<file path="src/rtl/pdm_to_pcm_decimator.sv">
// -----------------------------------------------------------------------------
// pdm_to_pcm_decimator
//
// Front end of the audio chain. Generates the PDM microphone clock, samples the
// 1-bit PDM stream and decimates it with a 4th-order CIC (Hogenauer) filter.
// It emits 16-bit offset-binary PCM words with a one-cycle valid strobe.
//
// Ports:
//   clk        in   system clock, all logic on the rising edge
//   rst_n      in   asynchronous, active-low reset
//   en         in   run enable; low freezes the block
//   pdm_data   in   PDM bit from the microphone (asynchronous to clk)
//   pdm_clk    out  clock driven to the microphone (registered)
//   pcm        out  16-bit decimated sample, offset binary (midpoint 16'h8000)
//   pcm_valid  out  one-cycle strobe when pcm updates
//   clip       out  sticky flag: an emitted word was saturated
// -----------------------------------------------------------------------------
module pdm_to_pcm_decimator #(
    parameter int CLK_DIV = 50,
    parameter int DECIM   = 64
) (
    input  logic        clk,
    input  logic        rst_n,
    input  logic        en,
    input  logic        pdm_data,
    output logic        pdm_clk,
    output logic [15:0] pcm,
    output logic        pcm_valid,
    output logic        clip
);

    localparam int LOG2_DECIM = $clog2(DECIM);
    // Internal width covers the full CIC gain DECIM^4 plus sign and +/-1 input.
    localparam int W          = 2 + 4 * LOG2_DECIM;
    // Drops the CIC gain down to a 16-bit nominal range of [-32768, +32768].
    localparam int SHIFT      = 4 * LOG2_DECIM - 15;
    localparam int HALF       = CLK_DIV / 2;
    localparam int DIV_W      = $clog2(CLK_DIV);
    localparam int DEC_W      = LOG2_DECIM;

    localparam logic signed [W-1:0] PCM_MAX = W'(32'sd32767);
    localparam logic signed [W-1:0] PCM_MIN = W'(-32'sd32768);

    // Saturate a scaled comb result to 16 bits. Returns {clip, offset_binary}.
    function automatic logic [16:0] sat_to_pcm(input logic signed [W-1:0] v);
        logic [16:0] r;
        if (v > PCM_MAX) begin
            r = {1'b1, 16'h7FFF};
        end else if (v < PCM_MIN) begin
            r = {1'b1, 16'h8000};
        end else begin
            r = {1'b0, v[15:0]};
        end
        sat_to_pcm = {r[16], ~r[15], r[14:0]};
    endfunction

    // ---------------------------------------------------------------- signals
    logic [DIV_W-1:0]     div_cnt_r;
    logic [DIV_W-1:0]     div_cnt_nxt_s;
    logic                 pdm_clk_r;
    logic                 strobe_s;

    logic                 sync1_r;
    logic                 sync2_r;
    logic signed [W-1:0]  x_s;

    logic signed [W-1:0]  int0_r;
    logic signed [W-1:0]  int1_r;
    logic signed [W-1:0]  int2_r;
    logic signed [W-1:0]  int3_r;

    logic [DEC_W-1:0]     dec_cnt_r;
    logic                 dec_last_s;
    logic                 dec_pend_r;
    logic                 out_pend_r;

    logic signed [W-1:0]  dly0_r;
    logic signed [W-1:0]  dly1_r;
    logic signed [W-1:0]  dly2_r;
    logic signed [W-1:0]  dly3_r;
    logic signed [W-1:0]  c0_s;
    logic signed [W-1:0]  c1_s;
    logic signed [W-1:0]  c2_s;
    logic signed [W-1:0]  c3_s;
    logic signed [W-1:0]  comb_out_r;
    logic signed [W-1:0]  shifted_s;
    logic [16:0]          sat_s;

    logic [2:0]           warm_cnt_r;
    logic [15:0]          pcm_r;
    logic                 pcm_valid_r;
    logic                 clip_r;

    // ---------------------------------------------------------- clock divider
    // Next divider count: held at zero while disabled, wraps at CLK_DIV-1.
    always_comb begin
        div_cnt_nxt_s = {DIV_W{1'b0}};
        if (!en) begin
            div_cnt_nxt_s = {DIV_W{1'b0}};
        end else if (div_cnt_r == DIV_W'(CLK_DIV - 1)) begin
            div_cnt_nxt_s = {DIV_W{1'b0}};
        end else begin
            div_cnt_nxt_s = div_cnt_r + DIV_W'(1);
        end
    end

    // Divider counter and registered PDM clock. pdm_clk is derived from the
    // next count so that it lines up with div_cnt_r in the same cycle; the en
    // gate forces it low while the divider is parked at zero.
    always_ff @(posedge clk or negedge rst_n) begin
        if (!rst_n) begin
            div_cnt_r <= {DIV_W{1'b0}};
            pdm_clk_r <= 1'b0;
        end else begin
            div_cnt_r <= div_cnt_nxt_s;
            pdm_clk_r <= en && (div_cnt_nxt_s < DIV_W'(HALF));
        end
    end

    // Sample on the last high cycle of pdm_clk, when the mic data is settled.
    assign strobe_s   = en && (div_cnt_r == DIV_W'(HALF - 1));
    assign dec_last_s = strobe_s && (dec_cnt_r == DEC_W'(DECIM - 1));

    // ---------------------------------------------------------- input capture
    // Two-flop synchronizer for the asynchronous PDM bit.
    always_ff @(posedge clk or negedge rst_n) begin
        if (!rst_n) begin
            sync1_r <= 1'b0;
            sync2_r <= 1'b0;
        end else begin
            sync1_r <= pdm_data;
            sync2_r <= sync1_r;
        end
    end

    // Bit 1 maps to +1, bit 0 maps to -1.
    assign x_s = sync2_r ? {{(W-1){1'b0}}, 1'b1} : {W{1'b1}};

    // ------------------------------------------------------------ integrators
    // Four pipelined integrators; each stage adds the previous stage's old
    // value. Wrap-around modulo 2^W is harmless because the combs undo it.
    always_ff @(posedge clk or negedge rst_n) begin
        if (!rst_n) begin
            int0_r <= {W{1'b0}};
            int1_r <= {W{1'b0}};
            int2_r <= {W{1'b0}};
            int3_r <= {W{1'b0}};
        end else if (strobe_s) begin
            int0_r <= int0_r + x_s;
            int1_r <= int1_r + int0_r;
            int2_r <= int2_r + int1_r;
            int3_r <= int3_r + int2_r;
        end
    end

    // Decimation counter and the two-stage output pipeline flags. The pipeline
    // flags are not gated by en so an in-flight word always completes.
    always_ff @(posedge clk or negedge rst_n) begin
        if (!rst_n) begin
            dec_cnt_r  <= {DEC_W{1'b0}};
            dec_pend_r <= 1'b0;
            out_pend_r <= 1'b0;
        end else begin
            if (strobe_s) begin
                dec_cnt_r <= dec_cnt_r + DEC_W'(1);
            end
            dec_pend_r <= dec_last_s;
            out_pend_r <= dec_pend_r;
        end
    end

    // ------------------------------------------------------------------ combs
    // Four cascaded differentiators with differential delay 1.
    always_comb begin
        c0_s = int3_r - dly0_r;
        c1_s = c0_s - dly1_r;
        c2_s = c1_s - dly2_r;
        c3_s = c2_s - dly3_r;
    end

    // Comb delay lines and result register, updated once per decimated word.
    always_ff @(posedge clk or negedge rst_n) begin
        if (!rst_n) begin
            dly0_r     <= {W{1'b0}};
            dly1_r     <= {W{1'b0}};
            dly2_r     <= {W{1'b0}};
            dly3_r     <= {W{1'b0}};
            comb_out_r <= {W{1'b0}};
        end else if (dec_pend_r) begin
            dly0_r     <= int3_r;
            dly1_r     <= c0_s;
            dly2_r     <= c1_s;
            dly3_r     <= c2_s;
            comb_out_r <= c3_s;
        end
    end

    // Scale and saturate the comb result.
    always_comb begin
        shifted_s = comb_out_r >>> SHIFT;
        sat_s     = sat_to_pcm(shifted_s);
    end

    // ---------------------------------------------------------------- output
    // Output register with warm-up suppression: the first four words come out
    // of comb delay lines that are still filling, so they are discarded.
    always_ff @(posedge clk or negedge rst_n) begin
        if (!rst_n) begin
            warm_cnt_r  <= 3'd0;
            pcm_r       <= 16'h8000;
            pcm_valid_r <= 1'b0;
            clip_r      <= 1'b0;
        end else if (out_pend_r) begin
            if (warm_cnt_r == 3'd4) begin
                pcm_r       <= sat_s[15:0];
                pcm_valid_r <= 1'b1;
                if (sat_s[16]) begin
                    clip_r <= 1'b1;
                end
            end else begin
                warm_cnt_r  <= warm_cnt_r + 3'd1;
                pcm_valid_r <= 1'b0;
            end
        end else begin
            pcm_valid_r <= 1'b0;
        end
    end

    assign pdm_clk   = pdm_clk_r;
    assign pcm       = pcm_r;
    assign pcm_valid = pcm_valid_r;
    assign clip      = clip_r;

endmodule

</file>
<file path="config.mk">
export PLATFORM = ihp-sg13g2
export DESIGN_NAME = pdm_to_pcm_decimator
export DESIGN_NICKNAME = d
export VERILOG_FILES = /design/src/rtl/pdm_to_pcm_decimator.sv
export SDC_FILE = /design/constraint.sdc
export NUM_CORES = 1
export LEC_CHECK = 0
export ABC_AREA = 1
export ABC_CLOCK_PERIOD_IN_PS = 4660
export BUFFER_PORTS_ARGS = -buffer_cell sg13g2_buf_1
export CORE_MARGIN = 30
export CORE_UTILIZATION = 30
export DETAILED_ROUTE_END_ITERATION = 8
export GPL_TIMING_DRIVEN = 0
export SLEW_MARGIN = 20
export SYNTH_ARGS = -nofsm -noshare
export SYNTH_HDL_FRONTEND = slang
export SYNTH_SLANG_ARGS = --single-unit
export TNS_END_PERCENT = 50
</file>
<file path="constraint.sdc">
create_clock -name clk -period 4.66 [get_ports clk]
set_input_delay 0.699 -clock clk [delete_from_list [all_inputs] [get_ports clk]]
set_output_delay 0.699 -clock clk [all_outputs]
set_load 0.05 [all_outputs]
</file>
==> run_summary.xml, run 1 <==
<?xml version="1.0" encoding="UTF-8"?>
<metrics>
  <group name="outcome">
    <metric name="result_of_the_run" unit="">complete, no violations</metric>
  </group>
  <group name="synthesis">
    <metric name="ys_warn_count" unit="">1</metric>
    <metric name="synthTopCellsByArea" unit="">dfrbpq_1, nand2_1, nor2_1</metric>
    <metric name="synth.ff_latch_count" unit="">263</metric>
    <metric name="combinational_family_with_the_most_area_after_synthesis" unit="">simple AND/OR/NAND/NOR gates</metric>
    <metric name="area_of_the_mapped_netlist" unit="mm^2">0.0325</metric>
    <metric name="synth_seq_area_share" unit="">0.397</metric>
    <metric name="synthSimpleGateAreaFrac" unit="">0.297</metric>
    <metric name="synth.mux.area_fraction" unit="">0.00895</metric>
    <metric name="netlist-cell-type-count" unit="">30</metric>
    <metric name="synth_largest_area_cell" unit="">dfrbpq_1</metric>
    <metric name="mappedNetlistNets" unit="">2556</metric>
    <metric name="synth_cells" unit="">2552</metric>
    <metric name="synth_top_area_share" unit="">0.397</metric>
    <metric name="avg_cell_area_syn" unit="um^2">12.7</metric>
    <metric name="synth_compound_gate_area_share" unit="">0.113</metric>
    <metric name="synth_xor_xnor_area_share" unit="">0.101</metric>
  </group>
  <group name="floorplanning">
    <metric name="dieArea" unit="mm^2">0.151</metric>
    <metric name="start_util" unit="">0.304</metric>
    <metric name="die_h" unit="um">389</metric>
    <metric name="io_pins" unit="">23</metric>
    <metric name="fp-row-count" unit="">86</metric>
    <metric name="fp.coreArea" unit="mm^2">0.107</metric>
    <metric name="nWellTaps" unit="">0</metric>
    <metric name="dieWidth" unit="um">389</metric>
  </group>
  <group name="clocking">
    <metric name="htree_levels" unit="">3</metric>
    <metric name="clk_root_buffer_cell" unit="">buf_16</metric>
    <metric name="clkSlewWorstSetupHoldPaths" unit="ns">0.03</metric>
    <metric name="clockBufferDepth" unit="">3</metric>
    <metric name="cts_sinks" unit="">263</metric>
    <metric name="cts_tree" unit="">done</metric>
    <metric name="clock_latency" unit="ns">0.27</metric>
    <metric name="tritoncts.num_buffers" unit="">42</metric>
  </group>
  <group name="critical_path">
    <metric name="worst-r2r-setup-slack" unit="ns">0.46</metric>
    <metric name="crit_top_cell" unit="">nand2_2</metric>
    <metric name="worst_setup_path_type" unit="">register to register</metric>
    <metric name="crit_start" unit="">int3_r[0]</metric>
    <metric name="critical_path.slowest_cell" unit="">xnor2_1</metric>
    <metric name="crit-reg2reg-capture" unit="">comb_out_r[25]</metric>
    <metric name="crit_path_start_kind" unit="">register</metric>
    <metric name="worst_setup_path_end_kind" unit="">register</metric>
    <metric name="timing.rr.start" unit="">int3_r[0]</metric>
    <metric name="worstPathBufferInverterCount" unit="">3</metric>
    <metric name="critical_path_arrival" unit="ns">4.35</metric>
    <metric name="critPathMaxStageDelay" unit="ns">0.19</metric>
    <metric name="worstPathMaxFanout" unit="">5</metric>
    <metric name="critical-path-top-delay-family" unit="">simple AND/OR/NAND/NOR gates</metric>
    <metric name="timing.critical_path.required" unit="ns">4.81</metric>
    <metric name="r2r_cells" unit="">45</metric>
  </group>
  <group name="sta">
    <metric name="report.final.slew_viol_count" unit="">0</metric>
    <metric name="min_hold_slack" unit="ns">0.190</metric>
    <metric name="worst_slack_setup_final" unit="ns">0.459</metric>
    <metric name="min_period" unit="ns">4.20</metric>
    <metric name="fanout_violations" unit="">0</metric>
    <metric name="tightestPinTransition" unit="ns">0.319</metric>
    <metric name="period_utilization_post_route" unit="">0.902</metric>
    <metric name="timing.max_slew.rel_slack" unit="">0.873</metric>
    <metric name="setup_viol" unit="">0</metric>
    <metric name="fmaxAchievable" unit="GHz">0.238</metric>
    <metric name="total_count_of_hold_check_failures_in_the_final_report" unit="">0</metric>
    <metric name="skew" unit="ns">0.00849</metric>
  </group>
  <group name="placed_design">
    <metric name="port-buffer-count" unit="">22</metric>
    <metric name="detailed_place_hpwl" unit="um">41900</metric>
    <metric name="dp_cells" unit="">2674</metric>
    <metric name="routabilityCongestion" unit="">0.469</metric>
    <metric name="dp_worst_setup_slack" unit="ns">0.444</metric>
  </group>
  <group name="layout">
    <metric name="synthToLayoutAreaGrowth" unit="%">9.92</metric>
    <metric name="fin_cells" unit="">2737</metric>
    <metric name="drive_gt1_frac" unit="">0.0442</metric>
    <metric name="insertedDiodeCount" unit="">0</metric>
    <metric name="layout.nets" unit="">2735</metric>
    <metric name="nFillCells" unit="">7063</metric>
    <metric name="top_library_cells_by_usage_in_the_layout_fill_and_taps_aside" unit="">nand2_1, nor2_1, buf_1</metric>
    <metric name="layout.cells.most_common" unit="">nand2_1</metric>
  </group>
  <group name="min_path">
    <metric name="min_delay_worst_endpoint" unit="">sync2_r</metric>
    <metric name="timing.hold.worst_path_depth" unit="">0</metric>
    <metric name="hold_wc_startpoint" unit="">sync1_r</metric>
    <metric name="hold_path.class" unit="">register to register</metric>
  </group>
  <group name="pwr">
    <metric name="power.switching" unit="W">0.00135</metric>
    <metric name="clock_power_share" unit="">0.354</metric>
    <metric name="sequential_share_of_power" unit="">0.484</metric>
    <metric name="power.density" unit="mW/mm^2">178</metric>
    <metric name="power" unit="W">0.00635</metric>
    <metric name="power_leakage" unit="nW">4600</metric>
    <metric name="share_comb_of_total_power" unit="">0.162</metric>
    <metric name="cell_internal_pwr" unit="W">0.00500</metric>
    <metric name="power.ir.vdd_worst" unit="uV">19400</metric>
    <metric name="netSwitchingFraction" unit="">0.212</metric>
  </group>
  <group name="job">
    <metric name="timing.max_cap.violations" unit="">0</metric>
  </group>
  <group name="grt">
    <metric name="pin_count_of_the_biggest_net_entering_global_routing" unit="">9</metric>
    <metric name="gr-usage-all-layers" unit="">0.0459</metric>
    <metric name="vias_in_the_first_global_route" unit="">14800</metric>
    <metric name="overflow" unit="">0</metric>
    <metric name="first_pass_grt_wire_length" unit="um">87400</metric>
    <metric name="antenna_found_initial" unit="">0</metric>
  </group>
  <group name="routing">
    <metric name="firstDrtPassIters" unit="">4</metric>
    <metric name="drt.antenna.violating_nets" unit="">0</metric>
    <metric name="drcViolationCount" unit="">0</metric>
    <metric name="totalWireLength" unit="um">53100</metric>
    <metric name="vias_per_cell" unit="">5.47</metric>
    <metric name="vias" unit="">15000</metric>
    <metric name="drt_first_iter_violations" unit="">595</metric>
    <metric name="wl_per_cell" unit="um">19.4</metric>
  </group>
</metrics>
==> per-layer routing <==
layer | wire length [um] | global-route usage
Metal2 | 29000 | 0.110
Metal3 | 23200 | 0.0764
Metal4 | 942 | 0
Metal5 | 0 | 0
==> worst register-to-register path, delay by kind of cell, from the launching register on <==
| kind | cells | stage delay, ns |
|---|---|---|
| AOI/OAI and AO/OA | 1 | 0.15 |
| xor gates and xnor gates | 5 | 0.84 |
| buffers and inverters | 3 | 0.28 |
| DFF | 1 | 0.18 |
| and+or+nand+nor | 36 | 2.65 |
==> worst max-delay path by stage <==
| stage | endpoint | depth (start not counted) |
|---|---|---|
| after floorplan | comb_out_r[25] | 43 |
| after global placement | int0_r[25] | 1 |
| after detailed placement | comb_out_r[25] | 43 |
| after CTS | comb_out_r[25] | 44 |
| after global routing | comb_out_r[25] | 45 |
| final | comb_out_r[25] | 45 |
==> synthesized netlist by cell type <==
cell type	number
nand3_1	104
buf_4	2
nor2_2	3
nand2b_1	84
o21ai_1	127
nor4_1	2
nor2_1	397
inv_2	5
buf_2	3
nor3_1	12
a221oi_1	2
a21oi_1	253
and3_1	1
a21oi_2	3
buf_1	169
xnor2_1	178
a22oi_1	4
dfrbpq_1	263
nand2_1	494
xor2_1	48
and2_1	9
nand2_2	52
mux2_1	16
nand4_1	1
inv_1	246
nand3b_1	11
a21o_1	8
nor2b_1	50
or2_1	3
buf_8	2
==> through the flow <==
stage,util,setup TNS (ns),area [um^2]
2_1_floorplan,-,0,32500
3_3_place_gp,0.306,-678.82,32600
3_5_place_dp,0.312,0,33300
4_1_cts,0.333,0,35600
5_1_grt,0.334,-0.0180,35700
6_report,0.334,0,35700
==> kinds of logic after synthesis <==
group / count (synthesis)
xor+xnor: 226
flops: 263
mux: 16
simple gates: 1223
buf+inv: 427
compound gates: 397
==> registers in the layout, summed over array words and instances (netlist names) <==
signal / flops
clip: 1
dly3_r: 26
out_pend_r: 1
pdm_clk: 1
dec_pend_r: 1
div_cnt_r: 6
pcm_valid: 1
pcm: 16
comb_out_r: 17
int3_r: 26
dly0_r: 26
sync1_r: 1
dly2_r: 26
int0_r: 26
dec_cnt_r: 6
int2_r: 26
dly1_r: 26
warm_cnt_r: 3
sync2_r: 1
int1_r: 26
==> repair_timing <==
item                       in CTS  in global routing
gates resized for setup         0                  1
setup buffers                   0                 13
setup endpoints to repair       0                  2
hold buffers                    0                  0
==> power groups by stage <==
stage | clock network [W] | logic [W] | registers (W)
global placement | 0 | 0.000961 | 0.00316
finish | 0.00225 | 0.00103 | 0.00308
floorplan | 0 | 0.000808 | 0.00310
global route | 0.00237 | 0.00116 | 0.00308
CTS | 0.00228 | 0.00100 | 0.00308
detailed placement | 0 | 0.000989 | 0.00310
==> final cells by class <==
type / count / area (um^2) / area share
clock inverter: 1 / 5.44 / 0.000153
inverter: 251 / 1380 / 0.0386
multi-input combinational: 1862 / 16900 / 0.473
clock buffer: 49 / 2220 / 0.0623
sequential: 263 / 12900 / 0.361
timing repair buffer: 135 / 987 / 0.0277
buffer: 176 / 1330 / 0.0373
Note: power is estimated with default switching activity, not from simulation.
==> run 2: changes to the inputs <==
Settings changed: CELL_PAD_IN_SITES_DETAIL_PLACEMENT from default to 2, CELL_PAD_IN_SITES_GLOBAL_PLACEMENT from default to 2, PLACE_DENSITY_LB_ADDON from default to 0.1.
==> run 2 against run 1 <==
Against the previous run:
- via count up 4.2%
- count of clock-buffer cells in the layout unchanged
- global-route usage up 1.4 points
- fmax down 0.37%
- setup slack worse by 0.015 ns
- clock power up 2%
- sequential power about the same
- register-to-register slack worse by 0.02 ns
- critical path depth down 1
- sequential share of layout area down 0.32 points
==> run_summary.xml, run 2 (synthesis results as in run 1) <==
<?xml version="1.0" encoding="UTF-8"?>
<metrics>
  <group name="clocking">
    <metric name="htree_levels" unit="">3</metric>
    <metric name="clkSlewWorstSetupHoldPaths" unit="ns">0.03</metric>
    <metric name="clk_root_buffer_cell" unit="">buf_16</metric>
    <metric name="post_cts_hold_buffer_count" unit="">0</metric>
    <metric name="cts_tree" unit="">done</metric>
    <metric name="clock_latency" unit="ns">0.28</metric>
    <metric name="clockBufferDepth" unit="">3</metric>
    <metric name="cts_sinks" unit="">263</metric>
    <metric name="tritoncts.num_buffers" unit="">42</metric>
  </group>
  <group name="floorplanning">
    <metric name="dieWidth" unit="um">389</metric>
    <metric name="fp.coreArea" unit="mm^2">0.107</metric>
    <metric name="dieArea" unit="mm^2">0.151</metric>
    <metric name="start_util" unit="">0.304</metric>
    <metric name="die_h" unit="um">389</metric>
    <metric name="io_pins" unit="">23</metric>
    <metric name="fp-row-count" unit="">86</metric>
    <metric name="nWellTaps" unit="">0</metric>
  </group>
  <group name="sta">
    <metric name="fmaxAchievable" unit="GHz">0.237</metric>
    <metric name="timing.max_slew.rel_slack" unit="">0.866</metric>
    <metric name="total_count_of_hold_check_failures_in_the_final_report" unit="">0</metric>
    <metric name="min_period" unit="ns">4.22</metric>
    <metric name="setup_viol" unit="">0</metric>
    <metric name="fanout_violations" unit="">0</metric>
    <metric name="period_utilization_post_route" unit="">0.905</metric>
    <metric name="skew" unit="ns">0.00874</metric>
    <metric name="tightestPinTransition" unit="ns">0.337</metric>
    <metric name="report.final.slew_viol_count" unit="">0</metric>
    <metric name="worst_slack_setup_final" unit="ns">0.443</metric>
  </group>
  <group name="placed_design">
    <metric name="routabilityCongestion" unit="">0.471</metric>
    <metric name="port-buffer-count" unit="">22</metric>
    <metric name="detailed_place_hpwl" unit="um">57600</metric>
    <metric name="dp_worst_setup_slack" unit="ns">0.210</metric>
  </group>
  <group name="outcome">
    <metric name="result_of_the_run" unit="">complete, no violations</metric>
  </group>
  <group name="pwr">
    <metric name="sequential_share_of_power" unit="">0.475</metric>
    <metric name="netSwitchingFraction" unit="">0.222</metric>
    <metric name="share_comb_of_total_power" unit="">0.169</metric>
    <metric name="power.ir.vdd_worst" unit="uV">15400</metric>
    <metric name="clock_power_share" unit="">0.355</metric>
    <metric name="cell_internal_pwr" unit="W">0.00503</metric>
    <metric name="power_leakage" unit="nW">4500</metric>
    <metric name="power.density" unit="mW/mm^2">180</metric>
    <metric name="power.switching" unit="W">0.00144</metric>
    <metric name="power" unit="W">0.00647</metric>
  </group>
  <group name="critical_path">
    <metric name="worst-r2r-setup-slack" unit="ns">0.44</metric>
    <metric name="critPathMaxStageDelay" unit="ns">0.18</metric>
    <metric name="critical_path.slowest_cell" unit="">dfrbpq_1</metric>
    <metric name="crit_path_start_kind" unit="">register</metric>
    <metric name="critical_path_arrival" unit="ns">4.37</metric>
    <metric name="crit_top_cell" unit="">nand2_2</metric>
    <metric name="worst_setup_path_type" unit="">register to register</metric>
    <metric name="crit-reg2reg-capture" unit="">comb_out_r[25]</metric>
    <metric name="worstPathMaxFanout" unit="">7</metric>
    <metric name="worst_setup_path_endpoint" unit="">comb_out_r[25]</metric>
    <metric name="worst_setup_path_end_kind" unit="">register</metric>
    <metric name="r2r_cells" unit="">44</metric>
    <metric name="timing.rr.start" unit="">int3_r[1]</metric>
    <metric name="crit_start" unit="">int3_r[1]</metric>
    <metric name="timing.critical_path.required" unit="ns">4.82</metric>
  </group>
  <group name="routing">
    <metric name="wl_per_cell" unit="um">25.8</metric>
    <metric name="drt_first_iter_violations" unit="">415</metric>
    <metric name="vias" unit="">15600</metric>
    <metric name="firstDrtPassIters" unit="">5</metric>
    <metric name="drt.antenna.violating_nets" unit="">0</metric>
    <metric name="vias_per_cell" unit="">5.64</metric>
    <metric name="drcViolationCount" unit="">0</metric>
    <metric name="totalWireLength" unit="um">71500</metric>
  </group>
  <group name="job">
    <metric name="timing.max_cap.violations" unit="">0</metric>
  </group>
  <group name="layout">
    <metric name="layout.nets" unit="">2765</metric>
    <metric name="synthToLayoutAreaGrowth" unit="%">10.9</metric>
    <metric name="top_library_cells_by_usage_in_the_layout_fill_and_taps_aside" unit="">nand2_1, nor2_1, buf_1</metric>
    <metric name="nFillCells" unit="">7651</metric>
    <metric name="drive_gt1_frac" unit="">0.0535</metric>
    <metric name="layout.cells.most_common" unit="">nand2_1</metric>
  </group>
  <group name="min_path">
    <metric name="hold_path.class" unit="">register to register</metric>
    <metric name="timing.hold.worst_path_depth" unit="">0</metric>
  </group>
  <group name="grt">
    <metric name="first_pass_grt_wire_length" unit="um">111000</metric>
    <metric name="vias_in_the_first_global_route" unit="">16700</metric>
    <metric name="pin_count_of_the_biggest_net_entering_global_routing" unit="">9</metric>
    <metric name="gr-usage-all-layers" unit="">0.0604</metric>
    <metric name="overflow" unit="">0</metric>
    <metric name="antenna_found_initial" unit="">1</metric>
  </group>
</metrics>
==> run 2: per-layer routing <==
metal	wire length, um	vias to the layer above	track usage
Metal1	-	8557	-
Metal2	42500	6988	0.157
Metal3	28400	61	0.0911
Metal4	636	0	0
Metal5	0	-	0
==> run 2: worst max-delay path: cells and delay by family, from the launching register on <==
kind            cells  cell delay [ns]
simple gates       34             2.55
flops               1             0.18
buf+inv             3             0.29
xor+xnor            5             0.88
compound gates      2             0.23
==> run 2: area by class of cell <==
cell class,instances,area [um^2],area share
Inverter,251,1380,0.0383
Buffer,176,1330,0.0370
Timing Repair Buffer,165,1210,0.0337
Sequential cell,263,12900,0.358
Clock buffer,49,2220,0.0618
Multi-Input combinational cell,1862,17000,0.471
Clock inverter,1,5.44,0.000151
Antenna cell,1,5.44,0.000151
==> run 2: metrics by stage <==
stage	std cells	cell area (um^2)	setup TNS (ns)	util	hold WS [ns]
global placement	2574	32600	-828.36	0.306	0.188
floorplan	2552	32500	0	-	0.184
finish	2768	36000	0	0.337	0.193
CTS	2726	35600	0	0.333	0.194
detailed placement	2676	33400	0	0.312	0.186
global route	2767	36000	-0.102	0.337	0.198
==> run 2: worst min-delay path by stage <==
stage | start | end | slack, ns
final | sync1_r | sync2_r | 0.19
after global routing | sync1_r | sync2_r | 0.20
after CTS | sync1_r | sync2_r | 0.19
after detailed placement | sync1_r | sync2_r | 0.19
after global placement | sync1_r | sync2_r | 0.19
after floorplan | sync1_r | sync2_r | 0.18
==> run 2: power by group through the flow <==
stage	logic (W)	registers [W]	clock network, W
final	0.00110	0.00308	0.00230
after global routing	0.00125	0.00308	0.00244
after CTS	0.00105	0.00308	0.00235
after detailed placement	0.00104	0.00310	0
after global placement	0.000994	0.00316	0
after floorplan	0.000808	0.00310	0
==> run 2: what timing repair did <==
item	CTS	global route
setup buffers	0	41
endpoints found under the setup margin	0	7
gates resized for setup	0	27
